**src/rtl/md_pkg.sv**
```systemverilog
// Shared constants for the EX-stage multiply/divide unit:
// default width, op codes and FSM state encoding.
package md_pkg;

  localparam int WIDTH = 32;

  localparam logic [2:0] MD_NOP   = 3'b000;
  localparam logic [2:0] MD_MULT  = 3'b001;
  localparam logic [2:0] MD_MULTU = 3'b010;
  localparam logic [2:0] MD_DIV   = 3'b011;
  localparam logic [2:0] MD_DIVU  = 3'b100;
  localparam logic [2:0] MD_MTHI  = 3'b101;
  localparam logic [2:0] MD_MTLO  = 3'b110;

  typedef enum logic [1:0] {
    IDLE = 2'd0,
    ITER = 2'd1,
    FIX  = 2'd2
  } md_state_t;

endpackage

```
**src/rtl/md_iter_core.sv**
```systemverilog
// Radix-2 datapath: 2W accumulator, shift-add multiply step,
// restoring divide step and the iteration down-counter.
module md_iter_core
  import md_pkg::*;
#(
  parameter int W = md_pkg::WIDTH
) (
  input  logic           clk,
  input  logic           rst_n,
  input  logic           load,
  input  logic           step,
  input  logic           clr,
  input  logic           mode,
  input  logic [W-1:0]   ma,
  input  logic [W-1:0]   mb,
  output logic [2*W-1:0] acc,
  output logic           last
);

  localparam int CW = $clog2(W + 1);

  logic [W-1:0]   opd;
  logic [CW-1:0]  cnt;
  logic           mode_q;
  logic [W:0]     msum;
  logic [W:0]     rsh;
  logic [W:0]     dif;
  logic [2*W-1:0] mul_nxt;
  logic [2*W-1:0] div_nxt;

  // Multiply: add multiplicand to upper half, shift right with carry.
  always_comb begin
    msum    = {1'b0, acc[2*W-1:W]}
            + {1'b0, (acc[0] ? opd : {W{1'b0}})};
    mul_nxt = {msum, acc[W-1:1]};
  end

  // Divide: shift remainder in, trial subtract, restore on borrow.
  always_comb begin
    rsh = {acc[2*W-1:W], acc[W-1]};
    dif = rsh - {1'b0, opd};
    if (dif[W])
      div_nxt = {rsh[W-1:0], acc[W-2:0], 1'b0};
    else
      div_nxt = {dif[W-1:0], acc[W-2:0], 1'b1};
  end

  always_ff @(posedge clk or negedge rst_n) begin
    if (!rst_n) begin
      acc    <= '0;
      opd    <= '0;
      cnt    <= '0;
      mode_q <= 1'b0;
    end else if (clr) begin
      cnt    <= '0;
    end else if (load) begin
      acc    <= {{W{1'b0}}, ma};
      opd    <= mb;
      cnt    <= CW'(W);
      mode_q <= mode;
    end else if (step) begin
      acc    <= mode_q ? div_nxt : mul_nxt;
      cnt    <= cnt - 1'b1;
    end
  end

  assign last = (cnt == CW'(1));

endmodule

```
**src/rtl/muldiv_hilo_unit.sv**
```systemverilog
// EX-stage iterative mult/div unit owning HI/LO; busy stalls
// the front end while a 33-cycle operation is in flight.
module muldiv_hilo_unit
  import md_pkg::*;
#(
  parameter int WIDTH = md_pkg::WIDTH
) (
  input  logic             clk,
  input  logic             rst_n,
  input  logic             start,
  input  logic [2:0]       op,
  input  logic [WIDTH-1:0] a,
  input  logic [WIDTH-1:0] b,
  input  logic             cancel,
  output logic             busy,
  output logic             done,
  output logic [WIDTH-1:0] hi,
  output logic [WIDTH-1:0] lo
);

  localparam int W = WIDTH;

  md_state_t state;
  md_state_t nstate;

  logic is_mul;
  logic is_div;
  logic is_sgn;
  logic is_md;
  logic go;
  logic sa;
  logic sb;
  logic [W-1:0] ma;
  logic [W-1:0] mb;

  logic core_load;
  logic core_step;
  logic core_clr;
  logic fix_wr;
  logic mv_hi;
  logic mv_lo;
  logic last;

  logic [2*W-1:0] acc;
  logic [2*W-1:0] pneg;
  logic [W-1:0]   res_hi;
  logic [W-1:0]   res_lo;

  logic         neg_q;
  logic         neg_r;
  logic         divz;
  logic         mode_q;
  logic [W-1:0] a_q;
  logic         done_q;

  always_comb begin
    is_mul = 1'b0;
    is_div = 1'b0;
    is_sgn = 1'b0;
    unique case (op)
      MD_MULT: begin
        is_mul = 1'b1;
        is_sgn = 1'b1;
      end
      MD_MULTU: is_mul = 1'b1;
      MD_DIV: begin
        is_div = 1'b1;
        is_sgn = 1'b1;
      end
      MD_DIVU: is_div = 1'b1;
      default: ;
    endcase
  end

  assign is_md = is_mul | is_div;
  assign go    = start & ~cancel;

  // Magnitude of the most negative value stays exact as unsigned W bits.
  assign sa = is_sgn & a[W-1];
  assign sb = is_sgn & b[W-1];
  assign ma = sa ? (~a + 1'b1) : a;
  assign mb = sb ? (~b + 1'b1) : b;

  always_ff @(posedge clk or negedge rst_n) begin
    if (!rst_n) state <= IDLE;
    else        state <= nstate;
  end

  always_comb begin
    nstate = state;
    unique case (state)
      IDLE: if (go && is_md) nstate = ITER;
      ITER: begin
        if (cancel)    nstate = IDLE;
        else if (last) nstate = FIX;
      end
      FIX:     nstate = IDLE;
      default: nstate = IDLE;
    endcase
  end

  always_comb begin
    core_load = 1'b0;
    core_step = 1'b0;
    core_clr  = 1'b0;
    fix_wr    = 1'b0;
    mv_hi     = 1'b0;
    mv_lo     = 1'b0;
    unique case (state)
      IDLE: begin
        core_load = go & is_md;
        mv_hi     = go & (op == MD_MTHI);
        mv_lo     = go & (op == MD_MTLO);
      end
      ITER: begin
        core_step = ~cancel;
        core_clr  = cancel;
      end
      FIX: begin
        fix_wr    = ~cancel;
        core_clr  = cancel;
      end
      default: ;
    endcase
  end

  md_iter_core #(
    .W (W)
  ) u_core (
    .clk   (clk),
    .rst_n (rst_n),
    .load  (core_load),
    .step  (core_step),
    .clr   (core_clr),
    .mode  (is_div),
    .ma    (ma),
    .mb    (mb),
    .acc   (acc),
    .last  (last)
  );

  always_ff @(posedge clk or negedge rst_n) begin
    if (!rst_n) begin
      neg_q  <= 1'b0;
      neg_r  <= 1'b0;
      divz   <= 1'b0;
      mode_q <= 1'b0;
      a_q    <= '0;
    end else if (core_load) begin
      neg_q  <= sa ^ sb;
      neg_r  <= sa;
      divz   <= is_div & (b == '0);
      mode_q <= is_div;
      a_q    <= a;
    end
  end

  // Quotient follows sign(a)^sign(b); remainder follows sign(a).
  always_comb begin
    pneg   = ~acc + 1'b1;
    res_hi = acc[2*W-1:W];
    res_lo = acc[W-1:0];
    if (!mode_q) begin
      if (neg_q) {res_hi, res_lo} = pneg;
    end else if (divz) begin
      res_hi = a_q;
      res_lo = '1;
    end else begin
      if (neg_q) res_lo = ~acc[W-1:0] + 1'b1;
      if (neg_r) res_hi = ~acc[2*W-1:W] + 1'b1;
    end
  end

  always_ff @(posedge clk or negedge rst_n) begin
    if (!rst_n) begin
      hi     <= '0;
      lo     <= '0;
      done_q <= 1'b0;
    end else begin
      done_q <= fix_wr | mv_hi | mv_lo;
      if (fix_wr) begin
        hi <= res_hi;
        lo <= res_lo;
      end else begin
        if (mv_hi) hi <= a;
        if (mv_lo) lo <= a;
      end
    end
  end

  assign busy = (state != IDLE);
  assign done = done_q;

endmodule
```
**config.mk**
```make
export PLATFORM = asap7
export DESIGN_NAME = muldiv_hilo_unit
export DESIGN_NICKNAME = d
export VERILOG_FILES = /design/src/rtl/md_pkg.sv /design/src/rtl/md_iter_core.sv /design/src/rtl/muldiv_hilo_unit.sv
export SDC_FILE = /design/constraint.sdc
export NUM_CORES = 1
export LEC_CHECK = 0
export BUFFER_PORTS_ARGS = -buffer_cell BUFx2_ASAP7_75t_R
export CAP_MARGIN = 20
export CORE_MARGIN = 1.2
export CORE_UTILIZATION = 27
export CORNER = TC
export DETAILED_ROUTE_END_ITERATION = 6
export PLACE_DENSITY = 0.45
export SYNTH_ARGS = -nofsm -noshare
export SYNTH_HDL_FRONTEND = slang
export SYNTH_SLANG_ARGS = --single-unit
```
**constraint.sdc**
```tcl
# times in ps, capacitances in fF
create_clock -name clk -period 600 [get_ports clk]
set_input_delay 120 -clock clk [delete_from_list [all_inputs] [get_ports clk]]
set_output_delay 120 -clock clk [all_outputs]
set_load 10 [all_outputs]
```
; Word-level counts from Yosys, hierarchy flattened
; Cells that the tools add are included.
[totals]
regBits = 206
output_inout_bits = 66
in_bits = 71
wordCells = 100
[op_classes]
mux = 35
bitwise_logic = 18
n_eq_ne = 11
n_addsub = 8
n_reduce_logical = 15
[ops]
columns = op, n
row1 = 32-bit two-way mux, 15
row2 = 64-bit two-way mux, 4
row3 = "32-bit by 1-bit adder with 32-bit output, second input constant", 4
row4 = 32-bit NOT, 4
row5 = "64-bit by 1-bit adder with 64-bit output, second input constant", 1
row6 = 64-bit NOT, 1
row7 = 32-bit by 32-bit adder with 33-bit output, 1
row8 = 33-bit by 32-bit subtractor with 33-bit output, 1
row9 = 32-bit zero test, 1
row10 = 6-bit two-way mux, 3
row11 = "3-bit == test, second input constant", 3
row12 = 1-bit two-way mux, 9
row13 = 2-bit nonzero test, 4
row14 = 2-bit OR reduction, 4
row15 = 1-bit AND, 7
row16 = "3-bit by 2-bit == test with 1-bit output, second input constant", 2
row17 = "6-bit by 1-bit == test with 1-bit output, second input constant", 1
row18 = 2-bit two-way mux, 3
row19 = 2-bit AND reduction, 3
row20 = "6-bit by 1-bit subtractor with 6-bit output, second input constant", 1
row21 = 2-bit case mux with 2 select lines, 1
row22 = "3-bit by 1-bit == test with 1-bit output, second input constant", 1
row23 = "3-bit inequality test, second input constant", 1
row24 = 1-bit OR, 3
row25 = other kinds (8), 9

; Logic depth before layout (Yosys ltp)
; Gate-level depths: netlist of the first run.
[logic_depth]
ltp_word = 8
ltp_mapped = 18
ltp_nobuf = 12

; Modules after synthesis
; Synthesis of the first run repeated with hierarchy kept, for this count alone.
[hier_totals]
hier_cells = 2515
area_unflattened_um2 = 311.954
[modules_own_cells]
columns = module, cells_each, area_per_inst_um2, instances, seq_area_each_um2
row1 = md_iter_core, 1338, 165.950, 1, 39.045
row2 = muldiv_hilo_unit, 1177, 146.004, 1, 39.045

; Least setup slack after synthesis of the first run
; OpenSTA, ideal clock, no wires.
[synth_timing]
path_type = reg2reg
startpoint = reg u_core.acc[0]
endpoint = reg u_core.acc[63]
path_slack_ps = -43.8
arrival_time_ps = 624.2
synth_period_minus_slack_ps = 643.8
n_path_buf = 6
path_stages_with_launch = 19
path_cell_list = DFFASRHQNx1 > BUFx2 > BUFx2 > BUFx2 > BUFx2 > BUFx2 > BUFx2 > OR2x2 > FAx1 > INVx1 > OR4x1 > OA21x2 > AO21x1 > AOI221x1 > OR2x2 > AO221x1 > AO21x1 > AND5x1 > OA211x2
[synth_between]
elab_chain_cells = 5
[synth_rtl]
columns = element, line
row1 = from (decl), md_iter_core.sv:16  ; output logic [2*W-1:0] acc,
row2 = from (signal assigned), md_iter_core.sv:57  ; acc <= {{W{1'b0}}, ma};
row3 = from (signal assigned), md_iter_core.sv:62  ; acc <= mode_q ? div_nxt : mul_nxt;
row4 = 32-bit two-way mux, md_iter_core.sv:34  ; + {1'b0, (acc[0] ? opd : {W{1'b0}})};
row5 = 32-bit by 32-bit adder with 33-bit output, md_iter_core.sv:34
row6 = 64-bit two-way mux, md_iter_core.sv:62
row7 = 64-bit two-way mux, md_iter_core.sv:61  ; end else if (step) begin
row8 = 64-bit two-way mux, md_iter_core.sv:56  ; end else if (load) begin
; Every way passes these cells. The select of a mux whose other input is x is not followed.
; A chain may end at the register's enable or synchronous reset.

; Final worst setup path of the first run
; Ends and elaborated chain as after synthesis.

==> results.cfg, run 1 <==
[run_status]
outcome = complete, no violations

[drt]
wirelength_mm = 9.99
dr_wl_m4_um = 794
post_drt_wl_per_cell_um = 3.21
route.detailed.drc = 0
m2_length_mm = 4.30
drt-pass1-iter-count = 4
drt-initial-drc-count = 625
antenna_left = 0
dr_total_vias = 25800
m3_length_mm = 4.70
routed_via_density = 8.29

[final_layout]
nets = 2868
num-fill-cells = 5448
layout_commonest_cell = AO21x1
diodes = 0
final_cells = 3117
drive_gt1_frac = 0.408
area_growth_pct = 10.1
final_cell_mix = 281 x AO21x1, 241 x XNOR2x2, 205 x DFFASRHQNx1, 205 x TIEHIx1, 160 x INVx1

[sta]
tns_ps = 0
layout_min_cycle_time_ps = 554
maxClockFrequency_mhz = 1800
final_hold_viol_count = 0
tightestPinTransition_ps = 292
maxSlewViolCount = 0
fin_skew_ps = 8.11
fin_crit_sh = 0.924
setup_viol = 0
slew_headroom = 0.0872
rsz0062_at_grt = no

[placed_design]
dp.cells = 3089
globalplace.congestion = 0.577
portBuffers = 136
hpwl_mm = 7.50

[worst_setup_path]
crit_arrival_ps = 619
path_max_fanout = 38
start_kind = flip-flop
crit_type = flip-flop to flip-flop
cp_data_required_time_ps = 665
crit_path_end_kind = flip-flop

[synth]
yosys-top-cells-area = DFFASRHQNx1 25%, XNOR2x2 12%, AO21x1 7.9%
ys_seq_elements = 205
avgSynthCellArea_um2 = 0.124
synth.top_cell.area_share = 0.248
synth_area_um2 = 313
synth_cell_types = 43
yosys_warnings = 1
netlist_instances = 2517
ys_seq_area_frac = 0.248
yosys.area.top_type = DFFASRHQNx1

[global_routing]
grt_overflow = 0
grt_pass1_vias = 22300
track_usage = 0.0874
grt_max_degree = 90
grt_pass1_wl_mm = 14.3

[floorplanning]
die-area_um2 = 1330
rows = 125
initial_core_util = 0.273
die_w_um = 36.4
core_um2 = 1150
pin_count = 137
fp.dieH_um = 36.4

[pwr]
peakVddDrop_mv = 3.25
p_leak_nw = 276
power_density_nw_per_um2 = 11400

[clocking]
cts-resized-gates = 0
cts.sinks = 205
cts_htree_levels = 1
numCtsBuffers = 17
postCtsSetupRepairBufs = 0
cts_max_path_buffers = 3
clk_latency_ps = 89
cts_root_buf = BUFx8
cts_tree = built
holdBufCountCts = 0
clk_pin_slew_ps = 15

[hold_path]
hold_path.class = primary input to async pin

[run]
cap_viol_max_count = 0
[final timing paths]
| check | start | end | slack [ps] | cells past startpoint |
|---|---|---|---|---|
| setup / recovery | u_core.acc[0] | u_core.acc[63] | 46 | 11 |
| hold / removal | rst_n | lo[18] | 40 | 1 |
| setup reg to reg | u_core.acc[0] | u_core.acc[63] | 46 | 11 |
| hold reg to reg | a_q[14] | a_q[14] | 59 | 1 |
| max in group asynchronous | rst_n | a_q[16] | 398 | 2 |
| min in group clk | a_q[14] | a_q[14] | 59 | 1 |
[registers in the layout, indices dropped and copies added (netlist names)]
| name | flops |
|---|---|
| u_core.acc | 64 |
| hi | 32 |
| done | 1 |
| u_core.cnt | 6 |
| a_q | 32 |
| divz | 1 |
| lo | 32 |
| neg_r | 1 |
| neg_q | 1 |
| u_core.mode_q | 1 |
| state | 2 |
| u_core.opd | 32 |
[cells by family (layout without fill, tap and decap cells)]
kind of cell / count (synthesis) / count (layout) / synth area share
buf+inv: 378 / 461 / 0.0732
fa+ha+maj: 35 / 35 / 0.0151
other cells: 1 / 205 / 0.000140
simple gates: 823 / 823 / 0.238
flops: 205 / 205 / 0.248
xor+xnor: 282 / 282 / 0.145
compound gates: 793 / 793 / 0.280
[power breakdown]
group	internal, mW	leakage, nW	switching (mW)	total [mW]
sequential	0.626	35.4	0.216	0.843
combinational	1.31	231	1.40	2.71
clock	0.210	9.67	0.172	0.382
total	2.14	276	1.79	3.93
[cell type report]
| type | instances | area [um2] | area share |
|---|---|---|---|
| sequential | 205 | 77.7 | 0.226 |
| tap | 313 | 9.13 | 0.0265 |
| timing repair buffer | 271 | 22.8 | 0.0663 |
| inverter | 162 | 7.12 | 0.0207 |
| clock inverter | 5 | 0.685 | 0.00199 |
| clock buffer | 23 | 5.92 | 0.0172 |
| tie | 205 | 8.97 | 0.0260 |
| multi-input combinational | 1933 | 212 | 0.616 |
[critical path, stage by stage, from the launching register on]
cell	delay, ps
DFFASRHQNx1	99
BUFx3	42
BUFx10	28
OR5x1	58
AND3x1	32
OR4x1	43
AOI221x1	16
OR2x2	30
AO221x1	43
AO21x1	31
AND5x1	44
OA211x2	28
[Yosys cell counts, drive strengths merged]
| master | n |
|---|---|
| OA21 | 142 |
| AO22 | 16 |
| AO211 | 2 |
| OR5 | 23 |
| AND4 | 47 |
| AOI22 | 7 |
| AND5 | 14 |
| XNOR2 | 242 |
| DFFASRHQN | 205 |
| MAJ | 33 |
| AO21 | 281 |
| AOI211 | 12 |
| XOR2 | 40 |
| OA22 | 27 |
| AND2 | 158 |
| BUF | 216 |
| OA222 | 2 |
| TIEHI | 1 |
| OAI21 | 40 |
| OR2 | 71 |
| OAI22 | 4 |
| INV | 162 |
| AOI221 | 6 |
| OR3 | 103 |
| NOR3 | 1 |
| AO222 | 14 |
| OA33 | 1 |
| NAND2 | 117 |
| FA | 2 |
| AO221 | 31 |
| AND3 | 124 |
| OA31 | 6 |
| NOR2 | 125 |
| OA211 | 106 |
| AOI21 | 66 |
| OR4 | 38 |
| AO32 | 29 |
| NAND3 | 2 |
| AO31 | 1 |
[metal layers]
metal,global-route usage,part of all wire,vias to the layer above
M1,-,-,9225
M2,0.225,0.43,15000
M3,0.173,0.47,1479
M4,0.0126,0.079,118
M5,0.0125,0.019,2
M6,0,0,0
M7,0,0,-
[through the flow]
stage | setup WS [ps] | instance area (um2) | total power, mW | hold slack (ps) | util
after detailed placement | 2.15 | 338 | 3.55 | 59.3 | 0.295
after global routing | 33.6 | 345 | 4.07 | 35.1 | 0.301
after global placement | 2.36 | 338 | 3.53 | 59.3 | 0.295
after floorplan | 2.51 | 322 | 3.10 | 55.5 | -
final | 45.8 | 345 | 3.93 | 40.1 | 0.301
after CTS | 61.9 | 345 | 3.93 | 38.3 | 0.301
Note: power is estimated with default switching activity, not from simulation.
==> inputs of run 2 (changes only) <==
REMOVE_ABC_BUFFERS = 1   (was not set)
==> results.cfg, run 2 (synthesized netlist as in run 1, its figures left out) <==
[sta]
post-route-worst-setup-slack_ps = 62.3
setup_viol = 0
rsz0062_at_grt = no
maxSlewViolCount = 0
tightestPinTransition_ps = 221
fin_crit_sh = 0.896
tns_ps = 0
layout_min_cycle_time_ps = 538
slew_headroom = 0.308
final_hold_viol_count = 0
maxClockFrequency_mhz = 1860
fin_skew_ps = 11.0

[global_routing]
grt_pass1_wl_mm = 13.9
grt_overflow = 0
track_usage = 0.0842
grt_max_degree = 95
grt_pass1_vias = 22500

[final_layout]
nets = 2874
regMostFlops = u_core.acc
area_growth_pct = 9.99
largest_reg_flops = 64
layout_commonest_cell = AO21x1
fin_area_um2 = 344
num-fill-cells = 5487
diodes = 0
drive_gt1_frac = 0.409
final_cell_mix = 281 x AO21x1, 241 x XNOR2x2, 205 x DFFASRHQNx1, 205 x TIEHIx1, 160 x INVx1

[hold_path]
hold_path.class = primary input to async pin

[clocking]
cts_htree_levels = 1
cts.sinks = 205
cts-resized-gates = 0
holdBufCountCts = 0
cts_max_path_buffers = 3
clk_pin_slew_ps = 16
postCtsSetupRepairBufs = 0
cts_root_buf = BUFx8
cts_tree = built
numCtsBuffers = 15
clk_latency_ps = 91

[placed_design]
hpwl_mm = 7.34
portBuffers = 136
globalplace.congestion = 0.591
placed_area_um2 = 338
dpl_worst_slack_ps = -20.7

[worst_setup_path]
slowest_stage = DFFASRHQNx1
path_cells = INVx1 -> AO22x1 -> AO221x1 -> OA211x2 -> OAI21x1 -> AND4x1 -> OR2x2 -> AND3x1 -> XNOR2x2 -> AO222x2
start_kind = flip-flop
crit_type = flip-flop to flip-flop
path_max_fanout = 22
crit_arrival_ps = 615
slowest_delay_ps = 95
cp_top_family = compound AO/OA/AOI/OAI gates
cp_data_required_time_ps = 678
crit_path_end_kind = flip-flop
critPathBufInv = 1

[pwr]
p_int_mw = 2.10
switching_share = 0.458
combPwrFrac = 0.699
p_seq_frac = 0.215
clkPwrFrac = 0.086
peakVddDrop_mv = 2.91
p_sw_mw = 1.78
power_density_nw_per_um2 = 11300
p_leak_nw = 276

[drt]
routed_via_density = 8.22
post_drt_wl_per_cell_um = 3.09
wirelength_mm = 9.65
drt-initial-drc-count = 485
antenna_left = 0
drt-pass1-iter-count = 4
dr_total_vias = 25600
route.detailed.drc = 0

[floorplanning]
rows = 125
core_um2 = 1150
die_w_um = 36.4
fp.dieH_um = 36.4
pin_count = 137
initial_core_util = 0.273
die-area_um2 = 1330

[run_status]
outcome = complete, no violations

[run]
cap_viol_max_count = 0
-- run 2: cell count changes in the layout (fill, tap and decap cells not counted) --
cell	before	now
BUFx2	137	139
INVx6	0	1
BUFx8	5	3
BUFx6f	13	10
BUFx16f	14	12
BUFx3	120	130
BUFx10	5	3
CKINVDCx6p67	1	0
BUFx24	0	1
INVx8	0	1
-- run 2: stage by stage --
| stage | power, mW | util | hold slack (ps) | cells |
|---|---|---|---|---|
| 2_1_floorplan | 3.04 | - | 55.5 | 2505 |
| 3_3_place_gp | 3.53 | 0.295 | 59.1 | 3096 |
| 3_5_place_dp | 3.55 | 0.295 | 59.4 | 3096 |
| 4_1_cts | 3.89 | 0.300 | 37.5 | 3121 |
| 5_1_grt | 4.02 | 0.300 | 30.0 | 3122 |
| 6_report | 3.88 | 0.300 | 35.5 | 3122 |
-- run 2: routing by layer --
metal	track usage	vias up	wire length, um
M1	-	9238	-
M2	0.203	14900	4010
M3	0.178	1326	4820
M4	0.0134	137	639
M5	0.0117	0	183
M6	0	0	0
M7	0	-	0
-- run 2: path summary, 6_finish.rpt --
check / startpoint / end / slack, ps / cells past startpoint
max: u_core.acc[52] / u_core.acc[40] / 62 / 10
min: rst_n / lo[3] / 35 / 1
max reg2reg: u_core.acc[52] / u_core.acc[40] / 62 / 10
min reg2reg: a_q[14] / a_q[14] / 59 / 1
max in group asynchronous: rst_n / a_q[7] / 423 / 3
min in group clk: b[26] / u_core.opd[26] / 56 / 3
-- run 2: power by group through the flow --
stage          combinational [mW]  clock, mW  sequential [mW]
2_1_floorplan                2.09          0            0.956
3_3_place_gp                 2.69          0            0.843
3_5_place_dp                 2.70          0            0.844
6_report                     2.71      0.335            0.835
5_1_grt                      2.81      0.354            0.850
4_1_cts                      2.71      0.343            0.836
-- run 2: area by class of cell --
class / count / area, um2 / share of cell area
clock buffers: 19 / 4.67 / 0.0136
clock inverters: 6 / 0.598 / 0.00174
inverters: 162 / 7.12 / 0.0207
multi-input cells: 1933 / 212 / 0.617
flip-flops and latches: 205 / 77.7 / 0.226
well taps: 313 / 9.13 / 0.0265
tie cells: 205 / 8.97 / 0.0261
repair buffers: 279 / 23.7 / 0.0689
==> inputs of run 3 (changes only) <==
CORE_UTILIZATION = 30   (was 27)
PLACE_DENSITY = 0.47   (was 0.45)
clock period = 640 ps   (was 600 ps; I/O delays follow)
==> results.cfg, run 3 (synthesized netlist as in run 1, its figures left out) <==
[run_status]
outcome = complete, no violations

[sta]
setup_viol = 0
layout_min_cycle_time_ps = 559
tightestPinTransition_ps = 305
fin_skew_ps = 9.72
maxClockFrequency_mhz = 1790
fin_crit_sh = 0.874
slew_headroom = 0.0470
rsz0062_at_grt = no
final_hold_viol_count = 0
whs_ps = 41.9
maxSlewViolCount = 0

[clocking]
postCtsSetupRepairBufs = 0
clk_pin_slew_ps = 15
cts_tree = built
cts_root_buf = BUFx8
numCtsBuffers = 16
cts-resized-gates = 0
holdBufCountCts = 0
clk_latency_ps = 90
cts_htree_levels = 1
cts.sinks = 205
cts_max_path_buffers = 3

[floorplanning]
die-area_um2 = 1200
pin_count = 137
die_w_um = 34.7
initial_core_util = 0.302
core_um2 = 1040
fp.dieH_um = 34.7
rows = 119

[worst_setup_path]
cp_data_required_time_ps = 705
rr_startpoint = u_core.acc[0]
crit_arrival_ps = 624
slowest_delay_ps = 69
slowest_stage = DFFASRHQNx1
path_max_fanout = 76
reg2reg_slack_ps = 81
path_cells = BUFx6f -> BUFx10 -> NOR2x1 -> XNOR2x2 -> NAND2x1 -> OR3x1 -> OA211x2 -> OR3x1 -> OA21x2 -> OA211x2 -> XNOR2x2 -> AO221x1
critPathBufInv = 2
crit_path_end_kind = flip-flop
rr_worst_depth = 12
worstReg2RegEnd = u_core.acc[61]
crit_type = flip-flop to flip-flop
cp_top_family = simple AND/OR/NAND/NOR gates
start_kind = flip-flop

[pwr]
clkPwrFrac = 0.100
p_leak_nw = 272
p_seq_frac = 0.217
switching_share = 0.454
power_density_nw_per_um2 = 10700
p_sw_mw = 1.66
power.total_mw = 3.65
combPwrFrac = 0.682
p_int_mw = 1.99
peakVddDrop_mv = 4.48

[drt]
antenna_left = 0
dr_wl_m4_um = 677
dr_total_vias = 25300
drt-pass1-iter-count = 4
route.detailed.drc = 0
routed_via_density = 8.26
post_drt_wl_per_cell_um = 3.07
wirelength_mm = 9.42
m2_length_mm = 3.90
drt-initial-drc-count = 580
m3_length_mm = 4.69

[global_routing]
track_usage = 0.0903
grt_max_degree = 101
grt_pass1_vias = 22100
grt_overflow = 0
grt_pass1_wl_mm = 13.6

[placed_design]
hpwl_mm = 7.07
dp.cells = 3040
globalplace.congestion = 0.575
portBuffers = 136

[final_layout]
diodes = 0
regMostFlops = u_core.acc
layout_commonest_cell = AO21x1
largest_reg_flops = 64
final_cells = 3068
num-fill-cells = 5049
final_cell_mix = 281 x AO21x1, 241 x XNOR2x2, 205 x DFFASRHQNx1, 205 x TIEHIx1, 160 x INVx1
nets = 2833
drive_gt1_frac = 0.401
area_growth_pct = 9.00

[hold_path]
hold_path.class = primary input to async pin

[run]
cap_viol_max_count = 0
[run 3: layer usage]
layer / track usage / vias up / share of wire
M5: 0.0109 / 0 / 0.017
M7: 0 / - / 0
M1: - / 9157 / -
M3: 0.190 / 1369 / 0.50
M6: 0 / 0 / 0
M2: 0.220 / 14700 / 0.41
M4: 0.0151 / 135 / 0.072
[run 3: cell type report]
cell class / instances / area, um2 / share of cell area
clock buffer: 24 / 6.20 / 0.0182
inverter: 162 / 7.12 / 0.0209
tie: 205 / 8.97 / 0.0263
sequential: 205 / 77.7 / 0.228
multi-input combinational: 1933 / 212 / 0.622
tap: 298 / 8.69 / 0.0255
clock inverter: 4 / 0.598 / 0.00175
timing repair buffer: 237 / 19.5 / 0.0573
[run 3: per-stage QoR]
step | TNS [ps] | setup slack (ps) | utilization | area, um2
after global routing | 0 | 77.5 | 0.329 | 341
final | 0 | 80.6 | 0.329 | 341
after detailed placement | 0 | 4.62 | 0.323 | 334
after floorplan | -18661 | -349 | - | 306
after CTS | 0 | 93.7 | 0.329 | 341
after global placement | 0 | 6.48 | 0.323 | 334
[run 3: worst max-delay path by stage]
stage / from / endpoint / slack, ps / cells after the start
after CTS: u_core.acc[1] / hi[29] / 94 / 10
after floorplan: u_core.acc[0] / u_core.acc[54] / -349 / 10
final: u_core.acc[0] / u_core.acc[61] / 81 / 12
after global placement: b[3] / divz / 6 / 10
after detailed placement: b[3] / divz / 5 / 10
after global routing: u_core.acc[1] / hi[29] / 77 / 10
[run 3: power groups by stage]
stage	registers [mW]	clock network (mW)	logic [mW]
after floorplan	0.896	0	1.95
after global placement	0.799	0	2.47
after detailed placement	0.801	0	2.48
after CTS	0.793	0.371	2.48
after global routing	0.809	0.384	2.58
final	0.794	0.366	2.49
